### src/rtl/cmp_sequencer.sv
// Multi-cycle sequencer: fetches 16-bit instructions, issues compare-class ops to an external compare unit, writes results back.
// Define CMP_ILLEGAL_TRAP_EN to trap on illegal opcodes; otherwise they execute as NOPs.
module cmp_sequencer #(
    parameter int         PC_WIDTH  = 8,
    parameter logic [4:0] HALT_OP   = 5'b11111,
    parameter logic [1:0] CMP_CLASS = 2'b10
) (
    input  logic                clk,
    input  logic                rst,
    input  logic                start,
    output logic [PC_WIDTH-1:0] instr_addr,
    input  logic [15:0]         instr_data,
    output logic [4:0]          cmp_opcode,
    output logic [2:0]          cmp_r1,
    output logic [2:0]          cmp_r2,
    input  logic [2:0]          cmp_rd,
    output logic                rf_we,
    output logic [2:0]          rf_waddr,
    output logic [2:0]          rf_wdata,
    output logic                busy,
    output logic                done,
    output logic                trap
);

    typedef enum logic [2:0] {
        IDLE,
        FETCH,
        DECODE,
        EXEC,
        WB
`ifdef CMP_ILLEGAL_TRAP_EN
        ,
        TRAP
`endif
    } state_t;

    state_t              state;
    state_t              next_state;
    logic [PC_WIDTH-1:0] pc;
    logic [13:0]         ir;
    logic [2:0]          result;
    logic [4:0]          hold_op;
    logic [2:0]          hold_r1;
    logic [2:0]          hold_r2;

    logic [4:0] dec_op;
    logic       dec_halt;
    logic       dec_cmp;
    logic       unused_low_bits;

    assign dec_op          = instr_data[15:11];
    assign dec_halt        = (dec_op == HALT_OP);
    assign dec_cmp         = (dec_op[4:3] == CMP_CLASS);
    assign unused_low_bits = ^instr_data[1:0];

    always_ff @(posedge clk) begin
        if (rst) begin
            state <= IDLE;
        end else begin
            state <= next_state;
        end
    end

    always_comb begin
        next_state = state;
        case (state)
            IDLE:    if (start) next_state = FETCH;
            FETCH:   next_state = DECODE;
            DECODE: begin
                if (dec_halt) begin
                    next_state = IDLE;
                end else if (dec_cmp) begin
                    next_state = EXEC;
                end else begin
`ifdef CMP_ILLEGAL_TRAP_EN
                    next_state = TRAP;
`else
                    next_state = FETCH;
`endif
                end
            end
            EXEC:    next_state = WB;
            WB:      next_state = FETCH;
            default: next_state = state;
        endcase
    end

    // Datapath registers; an illegal NOP advances the PC straight out of DECODE.
    always_ff @(posedge clk) begin
        if (rst) begin
            pc      <= '0;
            ir      <= '0;
            result  <= '0;
            hold_op <= '0;
            hold_r1 <= '0;
            hold_r2 <= '0;
        end else begin
            if (state == IDLE && start) begin
                pc <= '0;
            end else if (state == WB) begin
                pc <= pc + 1'b1;
            end
`ifndef CMP_ILLEGAL_TRAP_EN
            else if (state == DECODE && !dec_halt && !dec_cmp) begin
                pc <= pc + 1'b1;
            end
`endif
            if (state == DECODE) begin
                ir <= instr_data[15:2];
            end
            if (state == EXEC) begin
                result  <= cmp_rd;
                hold_op <= ir[13:9];
                hold_r1 <= ir[5:3];
                hold_r2 <= ir[2:0];
            end
        end
    end

    // Compare-unit operands come live from the IR in EXEC and are held afterwards.
    always_comb begin
        instr_addr = pc;
        busy       = (state != IDLE);
        done       = (state == DECODE) && dec_halt;
        rf_we      = 1'b0;
        rf_waddr   = 3'b000;
        rf_wdata   = 3'b000;
        cmp_opcode = hold_op;
        cmp_r1     = hold_r1;
        cmp_r2     = hold_r2;
        trap       = 1'b0;
        if (state == EXEC) begin
            cmp_opcode = ir[13:9];
            cmp_r1     = ir[5:3];
            cmp_r2     = ir[2:0];
        end
        if (state == WB) begin
            rf_we    = 1'b1;
            rf_waddr = ir[8:6];
            rf_wdata = result;
        end
`ifdef CMP_ILLEGAL_TRAP_EN
        if (state == TRAP) begin
            trap = 1'b1;
        end
`endif
    end

endmodule

### config.mk
export PLATFORM = ihp-sg13g2
export DESIGN_NAME = cmp_sequencer
export DESIGN_NICKNAME = d
export VERILOG_FILES = /design/src/rtl/cmp_sequencer.sv
export SDC_FILE = /design/constraint.sdc
export NUM_CORES = 1
export LEC_CHECK = 0
export BUFFER_PORTS_ARGS = -buffer_cell sg13g2_buf_2
export CAP_MARGIN = 10
export CORE_ASPECT_RATIO = 0.8
export CORE_MARGIN = 20
export CORE_UTILIZATION = 35
export CTS_BUF_LIST = sg13g2_buf_16
export DETAILED_ROUTE_END_ITERATION = 12
export HOLD_SLACK_MARGIN = 0.15
export SYNTH_ARGS = -nofsm -noshare
export SYNTH_HDL_FRONTEND = slang
export SYNTH_SLANG_ARGS = --single-unit
### constraint.sdc
create_clock -name clk -period 0.95 [get_ports clk]
set_input_delay 0.0475 -clock clk [delete_from_list [all_inputs] [get_ports clk]]
set_output_delay 0.0475 -clock clk [all_outputs]
set_load 0.03 [all_outputs]
==> results of run 1 <==
-- what timing repair did --
action	CTS	global route
setup buffers	14	1
pin swaps	4	7
hold endpoints to repair	19	0
hold buffers	18	0
endpoints found under the setup margin	42	56
gates resized for setup	42	16
-- synth_stat cells --
| library cell | count |
|---|---|
| dfrbpq_1 | 39 |
| nand2_1 | 33 |
| a21oi_1 | 24 |
| nor2b_1 | 17 |
| mux2_1 | 14 |
| buf_1 | 10 |
| o21ai_1 | 10 |
| and2_1 | 7 |
| inv_1 | 4 |
| nor2_1 | 4 |
| or3_2 | 4 |
| nand3_1 | 3 |
| a22oi_1 | 2 |
| and3_1 | 2 |
| buf_4 | 2 |
| nand4_1 | 2 |
| nor3_1 | 2 |
| or3_1 | 2 |
| a21o_1 | 1 |
| inv_2 | 1 |
| nand2b_1 | 1 |
| nor3_2 | 1 |
| nor4_1 | 1 |
| or2_1 | 1 |
| tiehi | 1 |
| tielo | 1 |
| xnor2_1 | 1 |
-- metrics by stage --
stage                     instances  hold WS, ns
after floorplan                 228        0.151
after global placement          302        0.216
after detailed placement        302        0.220
after CTS                       350        0.159
after global routing            349        0.161
final                           349        0.162
-- worst register-to-register path, stage delays in order (launching register included) --
cell      delay [ns]
dfrbpq_2        0.19
buf_8           0.08
buf_8           0.07
nor3_2          0.09
a22oi_1         0.12
buf_4           0.12
buf_8           0.08
o21ai_1         0.11
a21oi_1         0.08
-- flip-flops by register name, summed over array words and instances, names as in the netlist --
register,cells
ir,14
instr_addr,8
hold_op,5
hold_r1,3
hold_r2,3
result,3
state,3
-- worst paths after layout --
check / endpoint / slack [ns]
worst max-delay path: cmp_r1[1] / -0.12
worst max register to register: instr_addr[7]$_SDFFE_PP0P_ / -0.11
worst min register to register: ir[0]$_SDFFE_PP0P_ / 0.29
worst min-delay path: result[0]$_SDFFE_PP0P_ / 0.16
-- cell type report --
type                       count  area [µm²]
sequential                    39        1910
clock buffer                   9         408
clock inverter                 7        38.1
fill                         458        3570
timing repair buffer         117        1450
multi-input combinational    132        1400
tie                           40         290
inverter                       5        34.5
-- per-layer routing --
| layer | up-vias | GRT usage (%) | share of wire, % |
|---|---|---|---|
| Metal1 | 947 | - | - |
| Metal3 | 24 | 7.72 | 40 |
| Metal4 | 0 | 0 | 1.0 |
| Metal2 | 733 | 15.0 | 59 |
| Metal5 | - | 0 | 0 |
-- cells by family (layout without fill, tap and decap cells) --
| logic type | after synthesis | count (layout) |
|---|---|---|
| other | 2 | 40 |
| AO/OA/AOI/OAI | 37 | 37 |
| multiplexers | 14 | 14 |
| XOR/XNOR | 1 | 1 |
| AND/OR/NAND/NOR | 80 | 80 |
| flip-flops | 39 | 39 |
| buffers and inverters | 17 | 138 |
-- power by group --
group	total [mW]	switching, mW	internal [mW]
Sequential	2.29	0.0121	2.28
Clock	1.97	0.576	1.40
Combinational	0.296	0.140	0.156
==> metrics.txt, run 1 <==
status=finished, violations left; failing checks=setup timing; CP max stage cell=dfrbpq_1; dpl ws=-0.114 ns; CTS clock-pin slew for the worst setup and hold paths=0.02 ns; CP dominant cell by count=buf_8; Slew headroom=between 90 and 100%; synth-to-layout area growth=64.0%; max-cap viol count=0; commonest non-fill, non-tap cell in the layout=buf_2; Metal2 WL=about 4400 µm; Synth Register Bits=39; worst IR drop on VDD=12.3 mV; CTS tree=done; Die H=around 130 µm; routability cong.=around 0.5; YS warnings=1; critical path required time=roughly 0.90 ns; CP max FO=7; initial core utilization=37.1%; DRC Markers=0; sequential share of the synthesized area=56.6%; vias in the first global route=about 1800; Compound-Gate Fraction of Synth Area=between 10 and 15%; xor-xnor portion of the synthesized cell area=0.430%; crit path capture type=output pin; initial antenna violation count=0; Power per Cell Area=823 nW/µm²; worst path cell trace=buf_2 > nand2_2 > buf_8 > mux2_2 > buf_8; drt via density=4.88; share of cells above drive strength 1=31.2%; startpoint types=register; placed cell areas=4350 µm²; CP arrival=approximately 1 ns; post-route ant nets=0; final setup margin=-0.118 ns; Max clock buf depth=2; min Tclk post-route=1.07 ns; largest family of logic cells by synthesized area=simple AND/OR/NAND/NOR gates; hold depth=3; HPWL after DPL=5130 µm; largest net degree at the start of global routing=9; cell area after layout=5530 µm²; WS Path Type=reg2out; Worst Tran Pin Value=0.189 ns; Synth cell types=27; setup TNS=-2.99 ns; total CTS buffers=9; Critical R2R Launch=state[1]$_SDFFE_PP0P_; final period utilization=112%; die area=about 19000 µm²; f_max=937 MHz; delay-heaviest family, CP=buffers and inverters; final layout net count=roughly 370; crit path launch=state[0]$_SDFFE_PP0P_; clock root buffer=buf_16; simple-gate share of the synthesized area=21.0%; Core ar.=just over 9000 µm²; Final Hold Viols=0; ant diodes=0; Final Max Slew Viols=0; Yosys top cell area share=56.6%; overall power=4.56 mW; commonest non-fill, non-tap cells in the layout=45 x buf_2, 39 x tiehi, 37 x dfrbpq_1; max-fanout violation count=0; first-pass GRT wire length=11300 µm; Core Util, Final=60.8%; setup violators final=40; RSZ-0062 raised after global routing=true; FP Rows=22; Buf+Inv Stages, Crit Path=3; syn avg cell area=around 18 µm²; H-tree lvl count=3; Cells after Synth=190; WL per Instance=21.1 µm; Metal3 WL post-DR=2920 µm; CTS sink cnt=39; IO buf count=47; Initial DRT Pass Iterations=4; Starting DRT DRC Count=75; WL Metal4=76 µm; mux contribution to synthesized area=7.53%; number of tapcells=0; leakage=about 270 nW; Fin Clk Skew=0.00168 ns; Via Count=1704; largest area contributor in the netlist=dfrbpq_1; IO Pins=slightly above 50; Die Wd=roughly 150 µm; top post-synthesis cells by area=dfrbpq_1 57%, mux2_1 7.5%, nand2_1 7.1%, a21oi_1 6.5%, nor2b_1 4.6%; GRT overflow=0; Mapped Area=3370 µm²; WP depth=5; FF-to-FF path depth=8; HP Class=in2reg; Post-Route WL=7350 µm; hold path start=cmp_rd[0]; Clk Latency, worst-skew pair=roughly 0.16 ns; GRT Overall Usage=5.45%; Worst path max stage delay=0.21 ns
(Power assumes the default switching activity.)
==> inputs of run 2 (changes only) <==
--- a/config.mk
+++ b/config.mk
@@ -9,10 +9,12 @@
 export CAP_MARGIN = 10
 export CORE_ASPECT_RATIO = 0.8
 export CORE_MARGIN = 20
-export CORE_UTILIZATION = 35
+export CORE_UTILIZATION = 45
 export CTS_BUF_LIST = sg13g2_buf_16
 export DETAILED_ROUTE_END_ITERATION = 12
 export HOLD_SLACK_MARGIN = 0.15
+export PLACE_DENSITY = 0.73
+export RECOVER_POWER = 50
 export SYNTH_ARGS = -nofsm -noshare
 export SYNTH_HDL_FRONTEND = slang
 export SYNTH_SLANG_ARGS = --single-unit
==> metrics.txt, run 2 (synthesis gave the netlist of run 1 again) <==
RSZ-0062 raised after global routing=true; H-tree lvl count=3 (unchanged); commonest non-fill, non-tap cells in the layout=39 x tiehi, 37 x dfrbpq_1, 37 x buf_8; first-pass GRT wire length=12100 µm (+6.7%); worst path cell trace=buf_8 > buf_8 > nor3_2 > a22oi_1 > buf_2 > buf_1 > or3_1 > a21oi_2; final layout net count=375 (+2.5%); leakage=133 nW (-51%); CTS tree=done; number of tapcells=0 (unchanged); setup violators final=55 (+38%); Die H=117 µm (-8.1%); routability cong.=0.528 (+5.2%); CP arrival=1.14 ns (+0.12 ns); Die Wd=137 µm (-8.7%); Worst path max stage delay=0.19 ns (-0.02 ns); CP max stage cell=dfrbpq_2; CTS clock-pin slew for the worst setup and hold paths=0.02 ns (about the same); Via Count=1889 (+11%); failing checks=setup timing; overall power=4.66 mW (+2.2%); Power per Cell Area=771 nW/µm² (-6.3%); synth-to-layout area growth=78.8%; ant diodes=0 (unchanged); Slew headroom=92.2% (-0.25 points); max-fanout violation count=0 (unchanged); initial antenna violation count=0 (unchanged); Core Util, Final=87.1% (+26 points); CTS sink cnt=39 (unchanged); CP dominant cell by count=buf_8; largest net degree at the start of global routing=9 (unchanged); die area=16100 µm² (-16%); Buf+Inv Stages, Crit Path=4 (+1); status=finished, violations left; CP max FO=7 (unchanged); drt via density=5.28 (+8.1%); IO Pins=51 (unchanged); Starting DRT DRC Count=88 (+17%); Post-Route WL=8960 µm (+22%); share of cells above drive strength 1=42.7% (+12 points); post-route ant nets=0 (unchanged); cell area after layout=6030 µm² (+9.0%); commonest non-fill, non-tap cell in the layout=tiehi; HP Class=reg2reg; GRT Overall Usage=6.83% (+1.4 points); DRC Markers=0 (unchanged); GRT overflow=0 (unchanged); placed cell areas=4310 µm² (-0.92%); final period utilization=116% (+3.5 points); dpl ws=-0.0988 ns (+0.0149 ns); Core ar.=6930 µm² (-24%); Max clock buf depth=2 (unchanged); worst IR drop on VDD=9.79 mV (-21%); max-cap viol count=0 (unchanged); startpoint types=register; Final Max Slew Viols=0 (unchanged); Clk Latency, worst-skew pair=0.16 ns (about the same); Final Hold Viols=0 (unchanged); max reg flops=14 (unchanged); critical path required time=0.99 ns (+0.09 ns); IO buf count=47 (unchanged); HPWL after DPL=5140 µm (+0.30%); WHS=0.288 ns (+0.127 ns); Fin Clk Skew=0.00603 ns (+0.00434 ns); delay-heaviest family, CP=buffers and inverters; vias in the first global route=1799 (+1.3%); FP Rows=19 (-14%); initial core utilization=48.7% (+12 points); clock root buffer=buf_16; setup TNS=-4.47 ns (-1.48 ns); f_max=908 MHz (-3.0%); total CTS buffers=9 (unchanged); min Tclk post-route=1.10 ns (+0.0332 ns); final cell count without fillers=358 (+2.6%); crit path capture type=register; final setup margin=-0.151 ns (-0.0332 ns); Initial DRT Pass Iterations=4 (unchanged); WL per Instance=25.0 µm (+19%); Worst Tran Pin Value=0.195 ns (+0.00628 ns); WS Path Type=reg2reg; largest register by flop count=ir; Cells after DPL=300 (-0.66%)
-- run 2: layout make-up --
| cell class | instances | area, µm² |
|---|---|---|
| clock inverters | 7 | 38.1 |
| fillers | 194 | 894 |
| multi-input cells | 132 | 1560 |
| flip-flops and latches | 39 | 1910 |
| tie cells | 40 | 290 |
| inverters | 5 | 32.7 |
| repair buffers | 126 | 1790 |
| clock buffers | 9 | 408 |
-- run 2: path summary, 6_finish.rpt --
kind / to / slack [ns] / cells past startpoint / start
worst max-delay path: instr_addr[4]$_SDFFE_PP0P_ / -0.15 / 8 / state[1]$_SDFFE_PP0P_
worst min-delay path: ir[7]$_SDFFE_PP0P_ / 0.29 / 2 / ir[7]$_SDFFE_PP0P_
worst max register to register: instr_addr[4]$_SDFFE_PP0P_ / -0.15 / 8 / state[1]$_SDFFE_PP0P_
worst min register to register: ir[7]$_SDFFE_PP0P_ / 0.29 / 2 / ir[7]$_SDFFE_PP0P_
-- run 2: routing by layer --
metal / wire (µm) / vias up / GRT usage, %
Metal2: 5310 / 873 / 19.0
Metal3: 3390 / 53 / 9.62
Metal5: 0 / - / 0
Metal1: - / 963 / -
Metal4: 256 / 0 / 0
-- run 2: power by group --
group / internal, mW / switching [mW]
registers: 2.28 / 0.0162
clock network: 1.40 / 0.556
logic: 0.224 / 0.187
-- run 2: what timing repair did --
item | in CTS | in global routing
pin swaps | 9 | 30
gates resized for setup | 61 | 74
setup endpoints to repair | 42 | 55
hold endpoints to repair | 19 | 1
setup buffers | 14 | 10
hold buffers | 18 | 1
-- run 2: worst reg2reg max path: cells and delay by family, from the launching register on --
| family | cells | stage delay [ns] |
|---|---|---|
| AOI/OAI and AO/OA | 2 | 0.20 |
| DFF | 1 | 0.19 |
| and+or+nand+nor | 2 | 0.23 |
| buffers and inverters | 4 | 0.37 |
==> inputs of run 3 (changes only) <==
--- a/config.mk
+++ b/config.mk
@@ -5,6 +5,7 @@
 export SDC_FILE = /design/constraint.sdc
 export NUM_CORES = 1
 export LEC_CHECK = 0
+export ABC_CLOCK_PERIOD_IN_PS = 950
 export BUFFER_PORTS_ARGS = -buffer_cell sg13g2_buf_2
 export CAP_MARGIN = 10
 export CORE_ASPECT_RATIO = 0.8
@@ -18,3 +19,4 @@
 export SYNTH_ARGS = -nofsm -noshare
 export SYNTH_HDL_FRONTEND = slang
 export SYNTH_SLANG_ARGS = --single-unit
+export TNS_END_PERCENT = 10
==> metrics.txt, run 3 (synthesis gave the netlist of run 1 again) <==
status=finished, violations left; failing checks=setup timing; clock share of power=43.1% (+1.2 points); largest register by flop count=ir; Die Wd=137 µm (unchanged); busiest grt layer=Metal2; final setup margin=-0.187 ns (-0.0364 ns); Worst Tran Pin Value=0.206 ns (+0.0101 ns); IO buf count=47 (unchanged); initial antenna violation count=0 (unchanged); CP max stage cell=dfrbpq_2; vias in the first global route=1848 (+2.7%); Die H=117 µm (unchanged); Initial DRT Pass Iterations=4 (unchanged); CTS clock-pin slew for the worst setup and hold paths=0.02 ns (about the same); RSZ-0062 raised after global routing=true; WL per Instance=21.6 µm (-14%); CP max FO=8 (+1); worst IR drop on VDD=7.30 mV (-25%); Clk Latency, worst-skew pair=0.16 ns (about the same); Power per Cell Area=844 nW/µm² (+9.5%); Final Max Slew Viols=0 (unchanged); Max clock buf depth=2 (unchanged); combinational share of power=6.5% (-2.3 points); Cells after DPL=303 (+1.0%); IO Pins=51 (unchanged); Filler cells=285 (+47%); drt via density=5.11 (-3.2%); Switch Pwr=716 µW (-5.7%); clock root buffer=buf_16; setup violators final=36 (-35%); WS Path Type=reg2reg; Final Hold Viols=0 (unchanged); die area=16100 µm² (unchanged); min Tclk post-route=1.14 ns (+0.0364 ns); GRT overflow=0 (unchanged); first-pass GRT wire length=11600 µm (-4.4%); Sw Share=15.8% (-0.54 points); ant diodes=0 (unchanged); FP Rows=19 (unchanged); CTS sink cnt=39 (unchanged); initial core utilization=48.7% (unchanged); leakage=147 nW (+9.9%); placed cell areas=4310 µm² (unchanged); CTS tree=done; startpoint types=register; max reg flops=14 (unchanged); critical path required time=0.98 ns (about the same); f_max=879 MHz (-3.2%); cell area after layout=5380 µm² (-11%); Metal2 Track Usage GR=17.0% (-2.0 points); overall power=4.54 mW (-2.5%); CP dominant cell by count=buf_2; Metal3 usage=9.99% (+0.37 points); CP arrival=1.17 ns (+0.03 ns); routability cong.=0.534 (+1.2%); largest net degree at the start of global routing=9 (unchanged); Starting DRT DRC Count=103 (+17%); HP Class=reg2reg; final period utilization=120% (+3.8 points); Seq pwr share=50.4% (+1.2 points); post-route ant nets=0 (unchanged); commonest non-fill, non-tap cell in the layout=buf_2; Worst path max stage delay=0.19 ns (about the same); commonest non-fill, non-tap cells in the layout=46 x buf_2, 39 x tiehi, 37 x dfrbpq_1; max-cap viol count=0 (unchanged); Fin Clk Skew=0.00118 ns (-0.00485 ns); Int Pwr=3.82 mW (-1.9%); Slew headroom=91.8% (-0.40 points); Core ar.=6930 µm² (unchanged); HPWL after DPL=5080 µm (-1.3%); dpl ws=-0.124 ns (-0.0250 ns); Post-Route WL=7490 µm (-16%); final cell count without fillers=347 (-3.1%); share of cells above drive strength 1=27.7% (-15 points); GRT Overall Usage=6.59% (-0.24 points); worst path cell trace=buf_8 > buf_2 > nor3_2 > a22oi_1 > buf_2 > buf_2 > o21ai_1 > a21oi_1; Via Count=1773 (-6.1%); number of tapcells=0 (unchanged); Metal4 usage=0.381% (+0.38 points); crit path capture type=register; final layout net count=364 (-2.9%); synth-to-layout area growth=59.3%; H-tree lvl count=3 (unchanged); total CTS buffers=9 (unchanged); max-fanout violation count=0 (unchanged); DRC Markers=0 (unchanged)
## run 3: cell count changes in the layout (fill, tap and decap cells not counted), moves of 3 or more
cell and delta:
nand2_2 -22, nand2_1 +22, buf_8 -25, mux2_2 -7, buf_4 +3, mux2_1 +7, a21oi_2 -13, buf_2 +10
a21oi_1 +13
## run 3: layer usage
layer | vias up | wire length, µm
Metal1 | 937 | -
Metal2 | 802 | 4130
Metal3 | 34 | 3030
Metal4 | 0 | 334
Metal5 | - | 0
## run 3: worst paths after layout
kind | to | startpoint | cells past startpoint | slack [ns]
worst max-delay path | instr_addr[4]$_SDFFE_PP0P_ | state[1]$_SDFFE_PP0P_ | 8 | -0.19
worst min-delay path | ir[2]$_SDFFE_PP0P_ | ir[2]$_SDFFE_PP0P_ | 2 | 0.29
worst max register to register | instr_addr[4]$_SDFFE_PP0P_ | state[1]$_SDFFE_PP0P_ | 8 | -0.19
worst min register to register | ir[2]$_SDFFE_PP0P_ | ir[2]$_SDFFE_PP0P_ | 2 | 0.29
## run 3: worst max-delay path, delay by kind of cell, from the launching register on
kind                   cells  cell delay [ns]
AND/OR/NAND/NOR            1             0.09
AO/OA/AOI/OAI              3             0.34
buffers and inverters      4             0.39
flip-flops                 1             0.19
## run 3: stage by stage
step                TNS (ns)  hold WS [ns]  util, %
detailed placement     -1.57         0.225     62.2
CTS                    -2.71         0.295     75.7
global placement       -1.09         0.215     62.2
global route           -6.12         0.311     77.6
floorplan              -4.04         0.151        -
finish                 -3.01         0.291     77.6
## run 3: timing repair
item,in CTS,in global routing
setup buffers,7,3
gates resized for setup,24,28
endpoints found under the setup margin,41,58
hold buffers,19,0
pin swaps,2,6
endpoints found under the hold margin,18,0
## run 3: layout make-up
cell class / count / area, µm² / share of cell area, %
Sequential cell: 39 / 1910 / 35.6
Multi-Input combinational cell: 132 / 1380 / 25.7
Timing Repair Buffer: 115 / 1310 / 24.3
Clock buffer: 9 / 408 / 7.59
Tie cell: 40 / 290 / 5.40
Clock inverter: 7 / 38.1 / 0.709
Inverter: 5 / 34.5 / 0.641
## run 3: power by group through the flow
stage          Combinational (mW)  Clock, mW  Sequential, mW
6_report                    0.293       1.96            2.29
5_1_grt                     0.321       2.05            2.29
4_1_cts                     0.272       1.98            2.29
3_5_place_dp                0.208          0            2.30
3_3_place_gp                0.205          0            2.30
2_1_floorplan               0.116          0            2.30
